## src/rtl/mem_pkg.sv

```systemverilog
// Shared definitions for the data-memory access controller.
// Latency: n/a (constants and types only).
// Backpressure: n/a.
package mem_pkg;

  // RV32I load/store funct3 encodings
  localparam logic [2:0] F3_B  = 3'b000;
  localparam logic [2:0] F3_H  = 3'b001;
  localparam logic [2:0] F3_W  = 3'b010;
  localparam logic [2:0] F3_BU = 3'b100;
  localparam logic [2:0] F3_HU = 3'b101;

  typedef enum logic [0:0] {
    S_IDLE   = 1'b0,
    S_RMW_WR = 1'b1
  } state_t;

endpackage

```

## src/rtl/load_extend.sv

```systemverilog
// Lane select and sign/zero extension of a loaded memory word.
// Latency: purely combinational.
// Backpressure: none.
// Ports: word (memory word), addr (byte offset in word), funct3 (size/sign),
//        result (extended 32-bit load value; 0 for unsupported funct3).
module load_extend
  import mem_pkg::*;
(
  input  logic [31:0] word,
  input  logic [1:0]  addr,
  input  logic [2:0]  funct3,
  output logic [31:0] result
);

  logic [7:0]  byte_sel;
  logic [15:0] half_sel;

  assign byte_sel = word[{addr, 3'b000} +: 8];
  assign half_sel = word[{addr[1], 4'b0000} +: 16];

  always_comb begin
    result = 32'h0;
    case (funct3)
      F3_B:    result = {{24{byte_sel[7]}}, byte_sel};
      F3_BU:   result = {24'h0, byte_sel};
      F3_H:    result = {{16{half_sel[15]}}, half_sel};
      F3_HU:   result = {16'h0, half_sel};
      F3_W:    result = word;
      default: result = 32'h0;
    endcase
  end

endmodule

```

## src/rtl/data_mem_ctrl.sv

```systemverilog
// Load/store controller: byte/half/word core accesses onto a word-only memory.
// Latency: loads and word stores in the request cycle; sub-word stores take 2 cycles.
// Backpressure: stall is high during the read half of a read-modify-write.
// Ports: clk, rst (async active-high); core side req_read, req_write, funct3,
//        addr, wdata -> rdata, stall, misaligned, err; memory side mem_read,
//        mem_write, mem_addr, mem_wdata <- mem_rdata (combinational read).
module data_mem_ctrl
  import mem_pkg::*;
(
  input  logic        clk,
  input  logic        rst,
  input  logic        req_read,
  input  logic        req_write,
  input  logic [2:0]  funct3,
  input  logic [8:0]  addr,
  input  logic [31:0] wdata,
  output logic [31:0] rdata,
  output logic        stall,
  output logic        misaligned,
  output logic        err,
  output logic        mem_read,
  output logic        mem_write,
  output logic [8:0]  mem_addr,
  output logic [31:0] mem_wdata,
  input  logic [31:0] mem_rdata
);

  state_t      state, next_state;
  logic [31:0] lat_word;
  logic [8:0]  lat_addr;
  logic [15:0] lat_wdata;
  logic [2:0]  lat_f3;
  logic        latch_en;

  logic        is_load, is_store;
  logic        load_f3_ok, store_f3_ok, align_bad, illegal;
  logic [31:0] load_val;
  logic [31:0] merged;

  // A load wins when both requests are raised together
  assign is_load  = req_read;
  assign is_store = req_write & ~req_read;

  assign load_f3_ok  = (funct3 == F3_B) || (funct3 == F3_H) || (funct3 == F3_W) ||
                       (funct3 == F3_BU) || (funct3 == F3_HU);
  assign store_f3_ok = (funct3 == F3_B) || (funct3 == F3_H) || (funct3 == F3_W);
  assign align_bad   = (((funct3 == F3_H) || (funct3 == F3_HU)) && addr[0]) ||
                       ((funct3 == F3_W) && (addr[1:0] != 2'b00));
  assign illegal     = is_load ? (!load_f3_ok || align_bad) : (!store_f3_ok || align_bad);

  load_extend u_load_extend (
    .word   (mem_rdata),
    .addr   (addr[1:0]),
    .funct3 (funct3),
    .result (load_val)
  );

  // Drop the latched store data into its lane of the latched memory word
  always_comb begin
    merged = lat_word;
    if (lat_f3 == F3_B)
      merged[{lat_addr[1:0], 3'b000} +: 8] = lat_wdata[7:0];
    else
      merged[{lat_addr[1], 4'b0000} +: 16] = lat_wdata;
  end

  always_comb begin
    next_state = state;
    stall      = 1'b0;
    mem_read   = 1'b0;
    mem_write  = 1'b0;
    mem_addr   = 9'h0;
    mem_wdata  = 32'h0;
    rdata      = 32'h0;
    misaligned = 1'b0;
    latch_en   = 1'b0;
    case (state)
      S_IDLE: begin
        if (is_load || is_store) begin
          if (illegal) begin
            misaligned = 1'b1;
          end else if (is_load) begin
            mem_read = 1'b1;
            mem_addr = {addr[8:2], 2'b00};
            rdata    = load_val;
          end else if (funct3 == F3_W) begin
            mem_write = 1'b1;
            mem_addr  = {addr[8:2], 2'b00};
            mem_wdata = wdata;
          end else begin
            // Sub-word store: read the containing word now, write it back next cycle
            mem_read   = 1'b1;
            mem_addr   = {addr[8:2], 2'b00};
            stall      = 1'b1;
            latch_en   = 1'b1;
            next_state = S_RMW_WR;
          end
        end
      end
      S_RMW_WR: begin
        // Core inputs are ignored here; everything comes from the latches
        mem_write  = 1'b1;
        mem_addr   = {lat_addr[8:2], 2'b00};
        mem_wdata  = merged;
        next_state = S_IDLE;
      end
      default: next_state = S_IDLE;
    endcase
  end

  always_ff @(posedge clk or posedge rst) begin
    if (rst) begin
      state     <= S_IDLE;
      err       <= 1'b0;
      lat_word  <= 32'h0;
      lat_addr  <= 9'h0;
      lat_wdata <= 16'h0;
      lat_f3    <= 3'h0;
    end else begin
      state <= next_state;
      err   <= err | misaligned;
      if (latch_en) begin
        lat_word  <= mem_rdata;
        lat_addr  <= addr;
        lat_wdata <= wdata[15:0];
        lat_f3    <= funct3;
      end
    end
  end

endmodule

```

## config.mk

```make
export PLATFORM = asap7
export DESIGN_NAME = data_mem_ctrl
export DESIGN_NICKNAME = d
export VERILOG_FILES = /design/src/rtl/mem_pkg.sv /design/src/rtl/load_extend.sv /design/src/rtl/data_mem_ctrl.sv
export SDC_FILE = /design/constraint.sdc
export NUM_CORES = 1
export LEC_CHECK = 0
export BUFFER_PORTS_ARGS = -buffer_cell BUFx2_ASAP7_75t_R
export CORE_ASPECT_RATIO = 1.25
export CORE_MARGIN = 1
export CORE_UTILIZATION = 35
export CORNER = TC
export DETAILED_ROUTE_END_ITERATION = 10
export SLEW_MARGIN = 30
export SYNTH_ARGS = -nofsm -noshare
export SYNTH_HDL_FRONTEND = slang
export SYNTH_HIERARCHICAL = 1
export SYNTH_MINIMUM_KEEP_SIZE = 0
export SYNTH_SLANG_ARGS = --single-unit
```

## constraint.sdc

```tcl
# times in ps, capacitances in fF
create_clock -name clk -period 470 [get_ports clk]
set_clock_uncertainty 20 [all_clocks]
set_input_delay 47 -clock clk [delete_from_list [all_inputs] [get_ports clk]]
set_output_delay 47 -clock clk [all_outputs]
set_load 1 [all_outputs]
```

After elaboration in Yosys (flattened, before gate mapping). Cells that the tools add are included.

Word-level logic and storage cells: 73. Input port bits: 80. Register bits after elaboration: 62.

Add/sub/neg operators: 2. Shift operators: 6. Mux-type cells: 35. Bitwise gates (word level): 4. Reductions and logical operators: 16. Equality and inequality tests: 4.

Operators by type and width (number): two-way mux 32 bit (9); one-hot mux 32 bit (5 select lines) (1); bitwise mux 32 bit (2); one-hot mux 32 bit (2 select lines) (1); variable shift 16 x 7 -> 32 bit (first input constant) (1); variable shift 8 x 7 -> 32 bit (first input constant) (1); variable part select 16 x 7 -> 32 bit (1); variable part select 32 x 6 -> 16 bit (1); variable part select 32 x 6 -> 8 bit (1); variable part select 8 x 7 -> 32 bit (1); two-way mux 9 bit (2); one-hot mux 9 bit (2 select lines) (1); two-way mux 1 bit (17); negation 5 -> 7 bit (2); logical OR 1 bit (9); == test 3 bit (second input constant) (2); logical NOT 3 bit (2); one-hot mux 1 bit (2 select lines) (2); == test 3 x 1 -> 1 bit (second input constant) (1); == test 3 x 2 -> 1 bit (second input constant) (1); logical AND 1 bit (2); logical NOT 1 bit (2); NOT 1 bit (2); nonzero test 2 bit (1); 2 further kinds (2).

Depth between registers and ports, before layout. Gate-level depths: netlist (run 1).

Depth in word-level cells: 12. Mapped depth: 7. Gate-level depth less buffers: 5.

Cells and area by module. The synthesis (run 1) kept the hierarchy.

Modules (own cells, without submodules): data_mem_ctrl (cells each 423, area an instance 56.818 sq um, instances 1); load_extend (cells each 113, area an instance 12.014 sq um, instances 1).

Worst setup path after synthesis (run 1). Ideal clock, no wire load.

Path type: register -> output. From: register lat_f3[2]. To: output mem_wdata[12]. Stages on the path, launching flop included: 6. Data arrival time: 223.0 ps. Path slack: 180.0 ps. Path buffers: 1. Required time: 403.0 ps. Cell sequence: DFFASRHQNx1 > NAND3x1 > BUFx2 > NAND2x1 > OA211x2 > AO221x1.

Word-level cells in the longest chain between the ends: 3.

RTL lines: from (decl) (RTL line data_mem_ctrl.sv:32) `logic [2:0] lat_f3;`; from (signal assigned) (RTL line data_mem_ctrl.sv:126) `lat_f3 <= funct3;`; logical NOT 3 bit (RTL line data_mem_ctrl.sv:61) `if (lat_f3 == F3_B)`; two-way mux 32 bit (RTL line data_mem_ctrl.sv:61); one-hot mux 32 bit (2 select lines) (RTL line data_mem_ctrl.sv:77) `case (state)`; to (decl) (RTL line data_mem_ctrl.sv:24) `output logic [31:0] mem_wdata,`.

No other way between the ends.

Worst setup path in the final report (run 1).
From: register lat_f3[0]. To: output mem_wdata[6].

The elaborated chain is that of the path after synthesis.

==> results.ini, run 1 <==
[worst_setup_path]
crit_required_ps = 403
max_stage_delay_ps = 90
slowest_stage = NAND3x1
crit_fanout = 23
crit_path_cell_trace = NAND3x1 > OA21x2 > NAND2x1 > AO32x1 > BUFx2
critical_path_arrival_ps = 363
critical_path_class = flop to output pin
cp-end-kind = output pin
setup.worst_path.start_class = flop

[drt]
firstDrtPassIters = 4
avgRoutedWirePerCell_um = 2.24
highest_layer = M5
viasPerCell = 6.95
vias = 6147
m3_length_um = 976
ant_nets = 0
drtIter0Drc = 127
drcViolationCount = 0
wl_m4_um = 161
m2_length_um = 756
drt-total-wl_um = 1980

[flow_run]
cap_violations = 0

[clock_network]
postCtsSetupRepairBufs = 0
clkSlewWorstSetupHoldPaths_ps = 20
cts_resized = 0
root_buffer = BUFx4
cts_max_level = 3
clock_path_buffers = 2
cts.sinks = 62
numCtsBuffers = 9
cts_tree = built
clock_latency_ps = 61

[floorplanning]
num_io_pins = 158
die_y_um = 17.7
rows = 57
fp.coreArea_sq_um = 192
die_w_um = 14.5
initial_utilization_pct = 35.9
die-area_sq_um = 257

[pwr]
p_leak_nw = 71.4
ir_drop_v = 0.00157
p_total_uw = 546
powerDensity_nw_per_um2 = 6220

[timing]
setup_viol = 0
clock.fmax_mhz = 2320
hold_viol = 0
finalSetupTns_ps = 0
relSlewSlack_pct = 43.7
fin_crit_ps = 430
slew_viol_final = 0
tightest_slew_ps = 180
final.period_utilization_pct = 91.6
rsz0062_at_grt = false

[cells_and_area]
fin_nets = 846
syn2layout_area_growth_pct = 27.6
n_antenna_cell = 0
multi_input_area_sq_um = 39.7
final_cell_mix = BUFx2, NAND2x1, OA21x2, DFFASRHQNx1, TIEHIx1
layout_commonest_cell = BUFx2
seqCellArea_sq_um = 23.5
fillers = 1104
drive_gt1_share_pct = 53.5

[grt]
grt_pass1_vias = 5897
grt_first_pass_wirelength_um = 3090
grtUsageTotal_pct = 9.36
grt_max_degree = 94
grt-ovfl-total = 0

[hold_path]
hp-class = primary input to flop

[logic_synthesis]
synth_seq_cells = 62
synth_cell_types = 29
post_synth_inst_count = 536
avgSynthCellArea_sq_um = 0.128
ys.warnings.count = 33
synth.yosys.seq_area_share_pct = 34.1
synth_area_sq_um = 68.8

[placement]
place.gp.congestion = 0.531
post-dp-hpwl_um = 1520
port_buffers = 155

[outcome]
status = completed

[critical path, delay by kind of cell (launching register included)]
kind            cells  cell delay [ps]
flops               1               75
buf+inv             1               22
simple gates        2              102
compound gates      2              100
[timing repair]
item,CTS,global route
hold buffers,36,5
endpoints found under the setup margin,0,0
hold endpoints to repair,63,5
[cells by family (layout without fill, tap and decap cells)]
family / after synthesis / after routing / share of synthesized area, %
compound gates: 210 / 210 / 34.3
simple gates: 181 / 181 / 23.3
flops: 62 / 62 / 34.1
buf+inv: 81 / 253 / 8.07
other cells: 2 / 64 / 0.127
[cell usage after synthesis]
library cell  number  area, sq um
OR3x1              5        0.437
TIELOx1            1       0.0437
OR5x1              1        0.117
BUFx6f             7         1.02
NOR2x1            14         1.22
INVx2              1       0.0583
AO21x2             2        0.204
AND3x1             5        0.437
AO222x2            8         1.40
AND2x4             2        0.292
INVx1             34         1.49
NAND3x1            1        0.160
AO32x1            28         3.27
BUFx3              4        0.350
AND2x2            50         4.37
OA21x2            71         7.25
OA211x2           30         3.50
AO21x1            32         2.80
NAND2x1           76         6.65
AOI21x1            4        0.467
DFFASRHQNx1       62         23.5
BUFx2             33         2.41
OAI21x1            4        0.467
OR2x2             27         2.36
AO22x1            16         2.10
TIEHIx1            1       0.0437
BUFx4f             2        0.233
AO221x1           13         1.90
AO22x2             2        0.292
[layout make-up]
type | count | share of cell area (%)
Multi-Input combinational cell | 391 | 45.2
Tap cell | 114 | 3.79
Tie cell | 64 | 3.19
Clock buffer | 14 | 2.14
Sequential cell | 62 | 26.8
Timing Repair Buffer | 203 | 17.0
Inverter | 35 | 1.78
Clock inverter | 1 | 0.0996
[metal layers]
metal,vias up,global-route usage [%]
M1,2301,-
M6,0,0
M5,0,3.13
M2,3367,21.1
M7,-,0
M3,381,18.5
M4,98,2.96
[sequential cells by signal, summed over array words and instances, names as in the netlist]
register and cells:
lat_word 32, lat_wdata 16, lat_addr 9, lat_f3 3, err 1, state 1
[power by group]
| part | leakage (nW) | internal, mW | switching, mW |
|---|---|---|---|
| combinational | 57.1 | 0.101 | 0.0999 |
| clock | 2.58 | 0.0760 | 0.0556 |
| sequential | 11.7 | 0.186 | 0.0275 |
[final timing paths]
kind	slack [ps]	to	startpoint	depth (start not counted)
setup reg to reg	85	lat_wdata[14]	state	5
hold reg to reg	36	err	err	1
max in group asynchronous	301	lat_wdata[0]	rst	4
setup / recovery	40	mem_wdata[6]	lat_f3[0]	5
min in group asynchronous	8	lat_wdata[12]	rst	3
hold / removal	4	lat_wdata[6]	wdata[6]	3
[metrics by stage]
stage	cell area (sq um)	setup WS (ps)	cells	hold slack (ps)	util (%)
6_report	87.8	39.5	884	4.37	45.7
5_1_grt	87.8	21.7	884	0.345	45.7
4_1_cts	87.4	38.1	879	0.00910	45.5
3_5_place_dp	82.8	98.6	828	36.9	43.2
3_3_place_gp	82.8	104	828	36.0	43.2
2_1_floorplan	71.5	180	598	33.8	-
(Power assumes the default switching activity.)
==> run 2: changes to the inputs <==
--- a/config.mk
+++ b/config.mk
@@ -7,10 +7,11 @@
 export LEC_CHECK = 0
 export BUFFER_PORTS_ARGS = -buffer_cell BUFx2_ASAP7_75t_R
 export CORE_ASPECT_RATIO = 1.25
-export CORE_MARGIN = 1
+export CORE_MARGIN = 3
 export CORE_UTILIZATION = 35
 export CORNER = TC
 export DETAILED_ROUTE_END_ITERATION = 10
+export HOLD_SLACK_MARGIN = 5.0
 export SLEW_MARGIN = 30
 export SYNTH_ARGS = -nofsm -noshare
 export SYNTH_HDL_FRONTEND = slang
==> run 2 against run 1 <==
Register-to-register slack better by 52 ps. Design area grew 3.0%. Worst hold slack better by 3.7 ps. Combinational power increased by 2%. Critical path depth did not move. Core utilization rose by 1.4 points. Flip-flop and latch count unchanged. Non-clock buffer count is 37 higher. Routed wire length is 18% higher. Critical endpoint is now mem_wdata[23].
==> results.ini, run 2 (synthesis gave the netlist of run 1 again) <==
[outcome]
status = completed

[grt]
m4_usage_pct = 4.16  ; +1.2 points
grt-ovfl-total = 0  ; unchanged
use_m2_pct = 12.5  ; -8.6 points
grt_max_degree = 94  ; unchanged
grt_first_pass_wirelength_um = 3440  ; +11%
grt_pass1_vias = 6015  ; +2.0%
top_usage_layer = M3
gr-usage-m3_pct = 13.2  ; -5.3 points
grtUsageTotal_pct = 6.77  ; -2.6 points

[pwr]
power_frac_clock_pct = 23.6  ; -0.5 points
power_frac_comb_pct = 37.5  ; +0.8 points
intPower_uw = 364  ; +0.25%
power.share.sequential_pct = 38.9  ; -0.3 points
power_switching_uw = 186  ; +1.8%
ir_drop_v = 0.00134  ; -15%
netSwitchingFraction_pct = 33.9  ; +0.35 points
p_leak_nw = 73.8  ; +3.3%
powerDensity_nw_per_um2 = 6080  ; -2.2%

[worst_setup_path]
crit_path_cell_trace = NAND3x1 > OA21x2 > NAND2x1 > AO32x1 > BUFx2
critical_path_class = flop to output pin
slowest_stage = NAND3x1
setup.worst_path.start_class = flop
crit_fanout = 23  ; unchanged
cp.buffers_inverters = 1  ; unchanged
crit_required_ps = 403  ; about the same
max_stage_delay_ps = 91  ; +2 ps
cp-end-kind = output pin
crit_family = simple AND/OR/NAND/NOR gates
critical_path_arrival_ps = 363  ; about the same

[timing]
final.period_utilization_pct = 91.5  ; about the same
hold_ws_ps = 8.06  ; +3.70 ps
rsz0062_at_grt = false
clock.fmax_mhz = 2320  ; about the same
fin_crit_ps = 430  ; -0.192 ps
tightest_slew_ps = 204  ; +24.3 ps
setup_viol = 0  ; unchanged
finalSetupTns_ps = 0  ; unchanged
hold_viol = 0  ; unchanged
slew_viol_final = 0  ; unchanged
relSlewSlack_pct = 36.1  ; -7.6 points

[clock_network]
cts_resized = 0  ; unchanged
clkSlewWorstSetupHoldPaths_ps = 22  ; +2 ps
clock_latency_ps = 62  ; about the same
clock_path_buffers = 2  ; unchanged
root_buffer = BUFx4
numCtsBuffers = 9  ; unchanged
cts_tree = built
cts.sinks = 62  ; unchanged
cts_max_level = 3  ; unchanged

[cells_and_area]
finalCoreUtilization_pct = 47.1  ; +1.4 points
multi_input_area_sq_um = 39.7  ; unchanged
layout_commonest_cell = BUFx2
final_cell_mix = BUFx2, NAND2x1, OA21x2, DFFASRHQNx1, TIEHIx1
n_antenna_cell = 0  ; unchanged
top_register = lat_word
largest_reg_flops = 32  ; unchanged
top_regs = lat_word x32, lat_wdata x16, lat_addr x9
syn2layout_area_growth_pct = 31.4
fin_nets = 883  ; +4.4%
fillers = 1078  ; -2.4%
seqCellArea_sq_um = 23.5  ; unchanged
drive_gt1_share_pct = 55.7  ; +2.2 points

[hold_path]
hp-class = primary input to flop

[drt]
ant_nets = 0  ; unchanged
vias = 6372  ; +3.7%
drcViolationCount = 0  ; unchanged
firstDrtPassIters = 4  ; unchanged
avgRoutedWirePerCell_um = 2.54  ; +13%
drt-total-wl_um = 2350  ; +18%
drtIter0Drc = 226  ; +78%
viasPerCell = 6.91  ; -0.61%

[placement]
port_buffers = 155  ; unchanged
place.gp.congestion = 0.540  ; +1.8%
post-dp-hpwl_um = 1840  ; +21%

[flow_run]
cap_violations = 0  ; unchanged

[floorplanning]
fp.coreArea_sq_um = 192  ; unchanged
die_w_um = 18.5  ; +28%
rows = 57  ; unchanged
initial_utilization_pct = 35.9  ; unchanged
die-area_sq_um = 402  ; +56%
num_io_pins = 158  ; unchanged
die_y_um = 21.7  ; +23%

==> run 2: cell count changes in the layout (fill, tap and decap cells not counted) <==
cell / previous run / this run
BUFx2: 196 / 236
BUFx3: 6 / 5
BUFx8: 2 / 1
==> run 2: power groups by stage <==
stage          logic (mW)  clock network [mW]  registers, mW
2_1_floorplan       0.158                   0          0.215
4_1_cts             0.204               0.131          0.214
3_5_place_dp        0.194                   0          0.218
6_report            0.206               0.130          0.214
3_3_place_gp        0.193                   0          0.218
5_1_grt             0.217               0.136          0.216
==> run 2: per-stage QoR <==
step	instances	power, mW	instance area, sq um	setup slack [ps]
global route	922	0.569	90.5	22.8
global placement	827	0.410	82.8	79.1
detailed placement	827	0.412	82.8	72.4
floorplan	598	0.374	71.5	180
finish	922	0.550	90.5	39.7
CTS	907	0.549	89.4	39.3
==> run 2: worst reg2reg max path: cells and delay by family (launching register included) <==
kind	cells	stage delay [ps]
AOI/OAI and AO/OA	1	26
buffers and inverters	2	76
DFF	1	83
and+or+nand+nor	2	111
==> run 2: layer usage <==
layer	routed length, um	part of all wire (%)
M2	779	33
M3	1090	47
M4	299	13
M5	171	7.3
M6	0	0
M7	0	0
==> run 2: cell type report <==
class	count	area share (%)
Sequential cell	62	26.0
Tap cell	114	3.68
Clock buffer	15	2.05
Inverter	35	1.72
Multi-Input combinational cell	391	43.9
Clock inverter	1	0.0967
Timing Repair Buffer	240	19.5
Tie cell	64	3.09
==> run 2: timing repair <==
item	4_1_cts	5_1_grt
endpoints found under the hold margin	47	15
setup buffers	0	0
hold buffers	64	15
==> run 2: path summary, 6_finish.rpt <==
| kind | from | endpoint | slack (ps) | depth (start not counted) |
|---|---|---|---|---|
| max | lat_f3[2] | mem_wdata[23] | 40 | 5 |
| min | mem_rdata[25] | lat_word[25] | 8 | 3 |
| max reg2reg | state | lat_wdata[1] | 137 | 5 |
| min reg2reg | err | err | 36 | 1 |
| max in group asynchronous | rst | lat_word[5] | 364 | 3 |
| min in group asynchronous | rst | lat_wdata[12] | 12 | 3 |
==> run 3: changes to the inputs <==
--- a/config.mk
+++ b/config.mk
@@ -7,11 +7,11 @@
 export LEC_CHECK = 0
 export BUFFER_PORTS_ARGS = -buffer_cell BUFx2_ASAP7_75t_R
 export CORE_ASPECT_RATIO = 1.25
-export CORE_MARGIN = 3
 export CORE_UTILIZATION = 35
 export CORNER = TC
 export DETAILED_ROUTE_END_ITERATION = 10
 export HOLD_SLACK_MARGIN = 5.0
+export MAX_ROUTING_LAYER = M5
 export SLEW_MARGIN = 30
 export SYNTH_ARGS = -nofsm -noshare
 export SYNTH_HDL_FRONTEND = slang
==> run 3 against run 2 <==
Sequential power barely moved. Worst hold slack got worse by 0.54 ps. Via count fell by 1.5%. Sequential share of layout area barely moved. Cell count rose by 0.54%. First-iteration DRC count fell by 26%. Core utilization barely moved. Critical path depth did not move.
==> results.ini, run 3 (synthesis gave the netlist of run 1 again) <==
[outcome]
status = completed

[clock_network]
clock_path_buffers = 2  ; unchanged
clkSlewWorstSetupHoldPaths_ps = 21  ; about the same
numCtsBuffers = 9  ; unchanged
clock_latency_ps = 61  ; about the same
root_buffer = BUFx4
cts.sinks = 62  ; unchanged
postCtsSetupRepairBufs = 0  ; unchanged
cts_tree = built
cts_max_level = 3  ; unchanged

[floorplanning]
num_io_pins = 158  ; unchanged
rows = 57  ; unchanged
die_w_um = 14.5  ; -22%
die_y_um = 17.7  ; -18%
die-area_sq_um = 257  ; -36%
fp.coreArea_sq_um = 192  ; unchanged
initial_utilization_pct = 35.9  ; unchanged

[cells_and_area]
drive_gt1_share_pct = 56.0  ; +0.27 points
top_regs = lat_word x32, lat_wdata x16, lat_addr x9
top_register = lat_word
syn2layout_area_growth_pct = 31.5  ; about the same
layout_commonest_cell = BUFx2
final_cell_mix = BUFx2, NAND2x1, OA21x2, DFFASRHQNx1, TIEHIx1
largest_reg_flops = 32  ; unchanged
n_antenna_cell = 0  ; unchanged
fin_nets = 888  ; +0.57%

[worst_setup_path]
crit_required_ps = 403  ; about the same
setup.worst_path.start_class = flop
cp-end-kind = output pin
crit_fanout = 23  ; unchanged
critical_path_class = flop to output pin
critical_path_arrival_ps = 367  ; +4 ps

[timing]
rsz0062_at_grt = false
setup_slack_ps = 36.1  ; -3.62 ps
tightest_slew_ps = 183  ; -21.4 ps
final.period_utilization_pct = 92.3  ; +0.77 points
clock.fmax_mhz = 2300  ; -0.83%
fin_crit_ps = 434  ; +3.62 ps
setup_viol = 0  ; unchanged
slew_viol_final = 0  ; unchanged
relSlewSlack_pct = 42.8  ; +6.7 points
finalSetupTns_ps = 0  ; unchanged
hold_viol = 0  ; unchanged

[drt]
firstDrtPassIters = 4  ; unchanged
viasPerCell = 6.77  ; -2.0%
m2_length_um = 778  ; -0.13%
ant_nets = 0  ; unchanged
vias = 6278  ; -1.5%
drcViolationCount = 0  ; unchanged
drt-total-wl_um = 2000  ; -15%
avgRoutedWirePerCell_um = 2.16  ; -15%
m3_length_um = 977  ; -11%
drtIter0Drc = 167  ; -26%
wl_m4_um = 149  ; -50%

[pwr]
ir_drop_v = 0.00140  ; +4.6%
powerDensity_nw_per_um2 = 5880  ; -3.2%
p_leak_nw = 73.6  ; -0.24%

[grt]
grt_first_pass_wirelength_um = 3100  ; -9.9%
grt_max_degree = 94  ; unchanged
grtUsageTotal_pct = 12.1  ; +5.3 points
grt_pass1_vias = 6038  ; +0.38%
grt-ovfl-total = 0  ; unchanged

[placement]
post-dp-hpwl_um = 1510  ; -18%
dp_slack_ps = 96.4  ; +24.1 ps
place.gp.congestion = 0.586  ; +8.5%
port_buffers = 155  ; unchanged

[flow_run]
cap_violations = 0  ; unchanged

[hold_path]
hp-class = primary input to async pin

==> run 3: cell types whose count changed in the layout (fill, tap and decap cells not counted), sizes merged <==
cell | before | now
BUF | 255 | 258
INV | 36 | 38
==> run 3: final timing paths <==
kind	startpoint	endpoint	slack [ps]	cells after the start
max	lat_f3[0]	mem_wdata[6]	36	5
min	rst	lat_wdata[12]	8	3
max reg2reg	state	lat_wdata[2]	85	5
min reg2reg	err	err	36	1
max in group asynchronous	rst	lat_addr[0]	299	4
min in group clk	mem_rdata[21]	lat_word[21]	8	3
==> run 3: through the flow <==
stage	instance area (sq um)	hold WS [ps]	cells	util, %	total power [mW]
floorplan	71.5	33.8	598	-	0.374
global placement	82.8	36.0	828	43.2	0.409
detailed placement	82.8	36.6	828	43.2	0.411
CTS	89.3	5.16	910	46.5	0.531
global route	90.5	5.02	927	47.2	0.551
finish	90.5	7.52	927	47.2	0.533
==> run 3: power by group <==
group	total [mW]	switching [mW]	internal [mW]
combinational	0.207	0.102	0.105
sequential	0.214	0.0279	0.186
clock	0.112	0.0569	0.0551
==> run 3: critical path: stages, from the launching register on <==
cell         delay, ps
DFFASRHQNx1         75
NAND3x1             91
OA21x2              65
NAND2x1             13
AO32x1              35
BUFx2               22
==> run 3: area by class of cell <==
type                       count  area [sq um]
fill                        1107           101
clock buffer                  13          1.41
timing repair buffer         245          18.0
inverter                      35          1.56
tap                          114          3.32
clock inverter                 3         0.219
tie                           64          2.80
sequential                    62          23.5
multi-input combinational    391          39.7
==> run 3: layer usage <==
layer / track usage (%) / share of wire [%]
M3: 18.6 / 49
M2: 21.0 / 39
M6: - / 0
M4: 2.42 / 7.5
M5: 3.33 / 4.7
M7: - / 0
==> run 3: timing repair <==
action,4_1_cts,5_1_grt
gates resized for setup,0,0
hold endpoints to repair,77,17
hold buffers,66,17
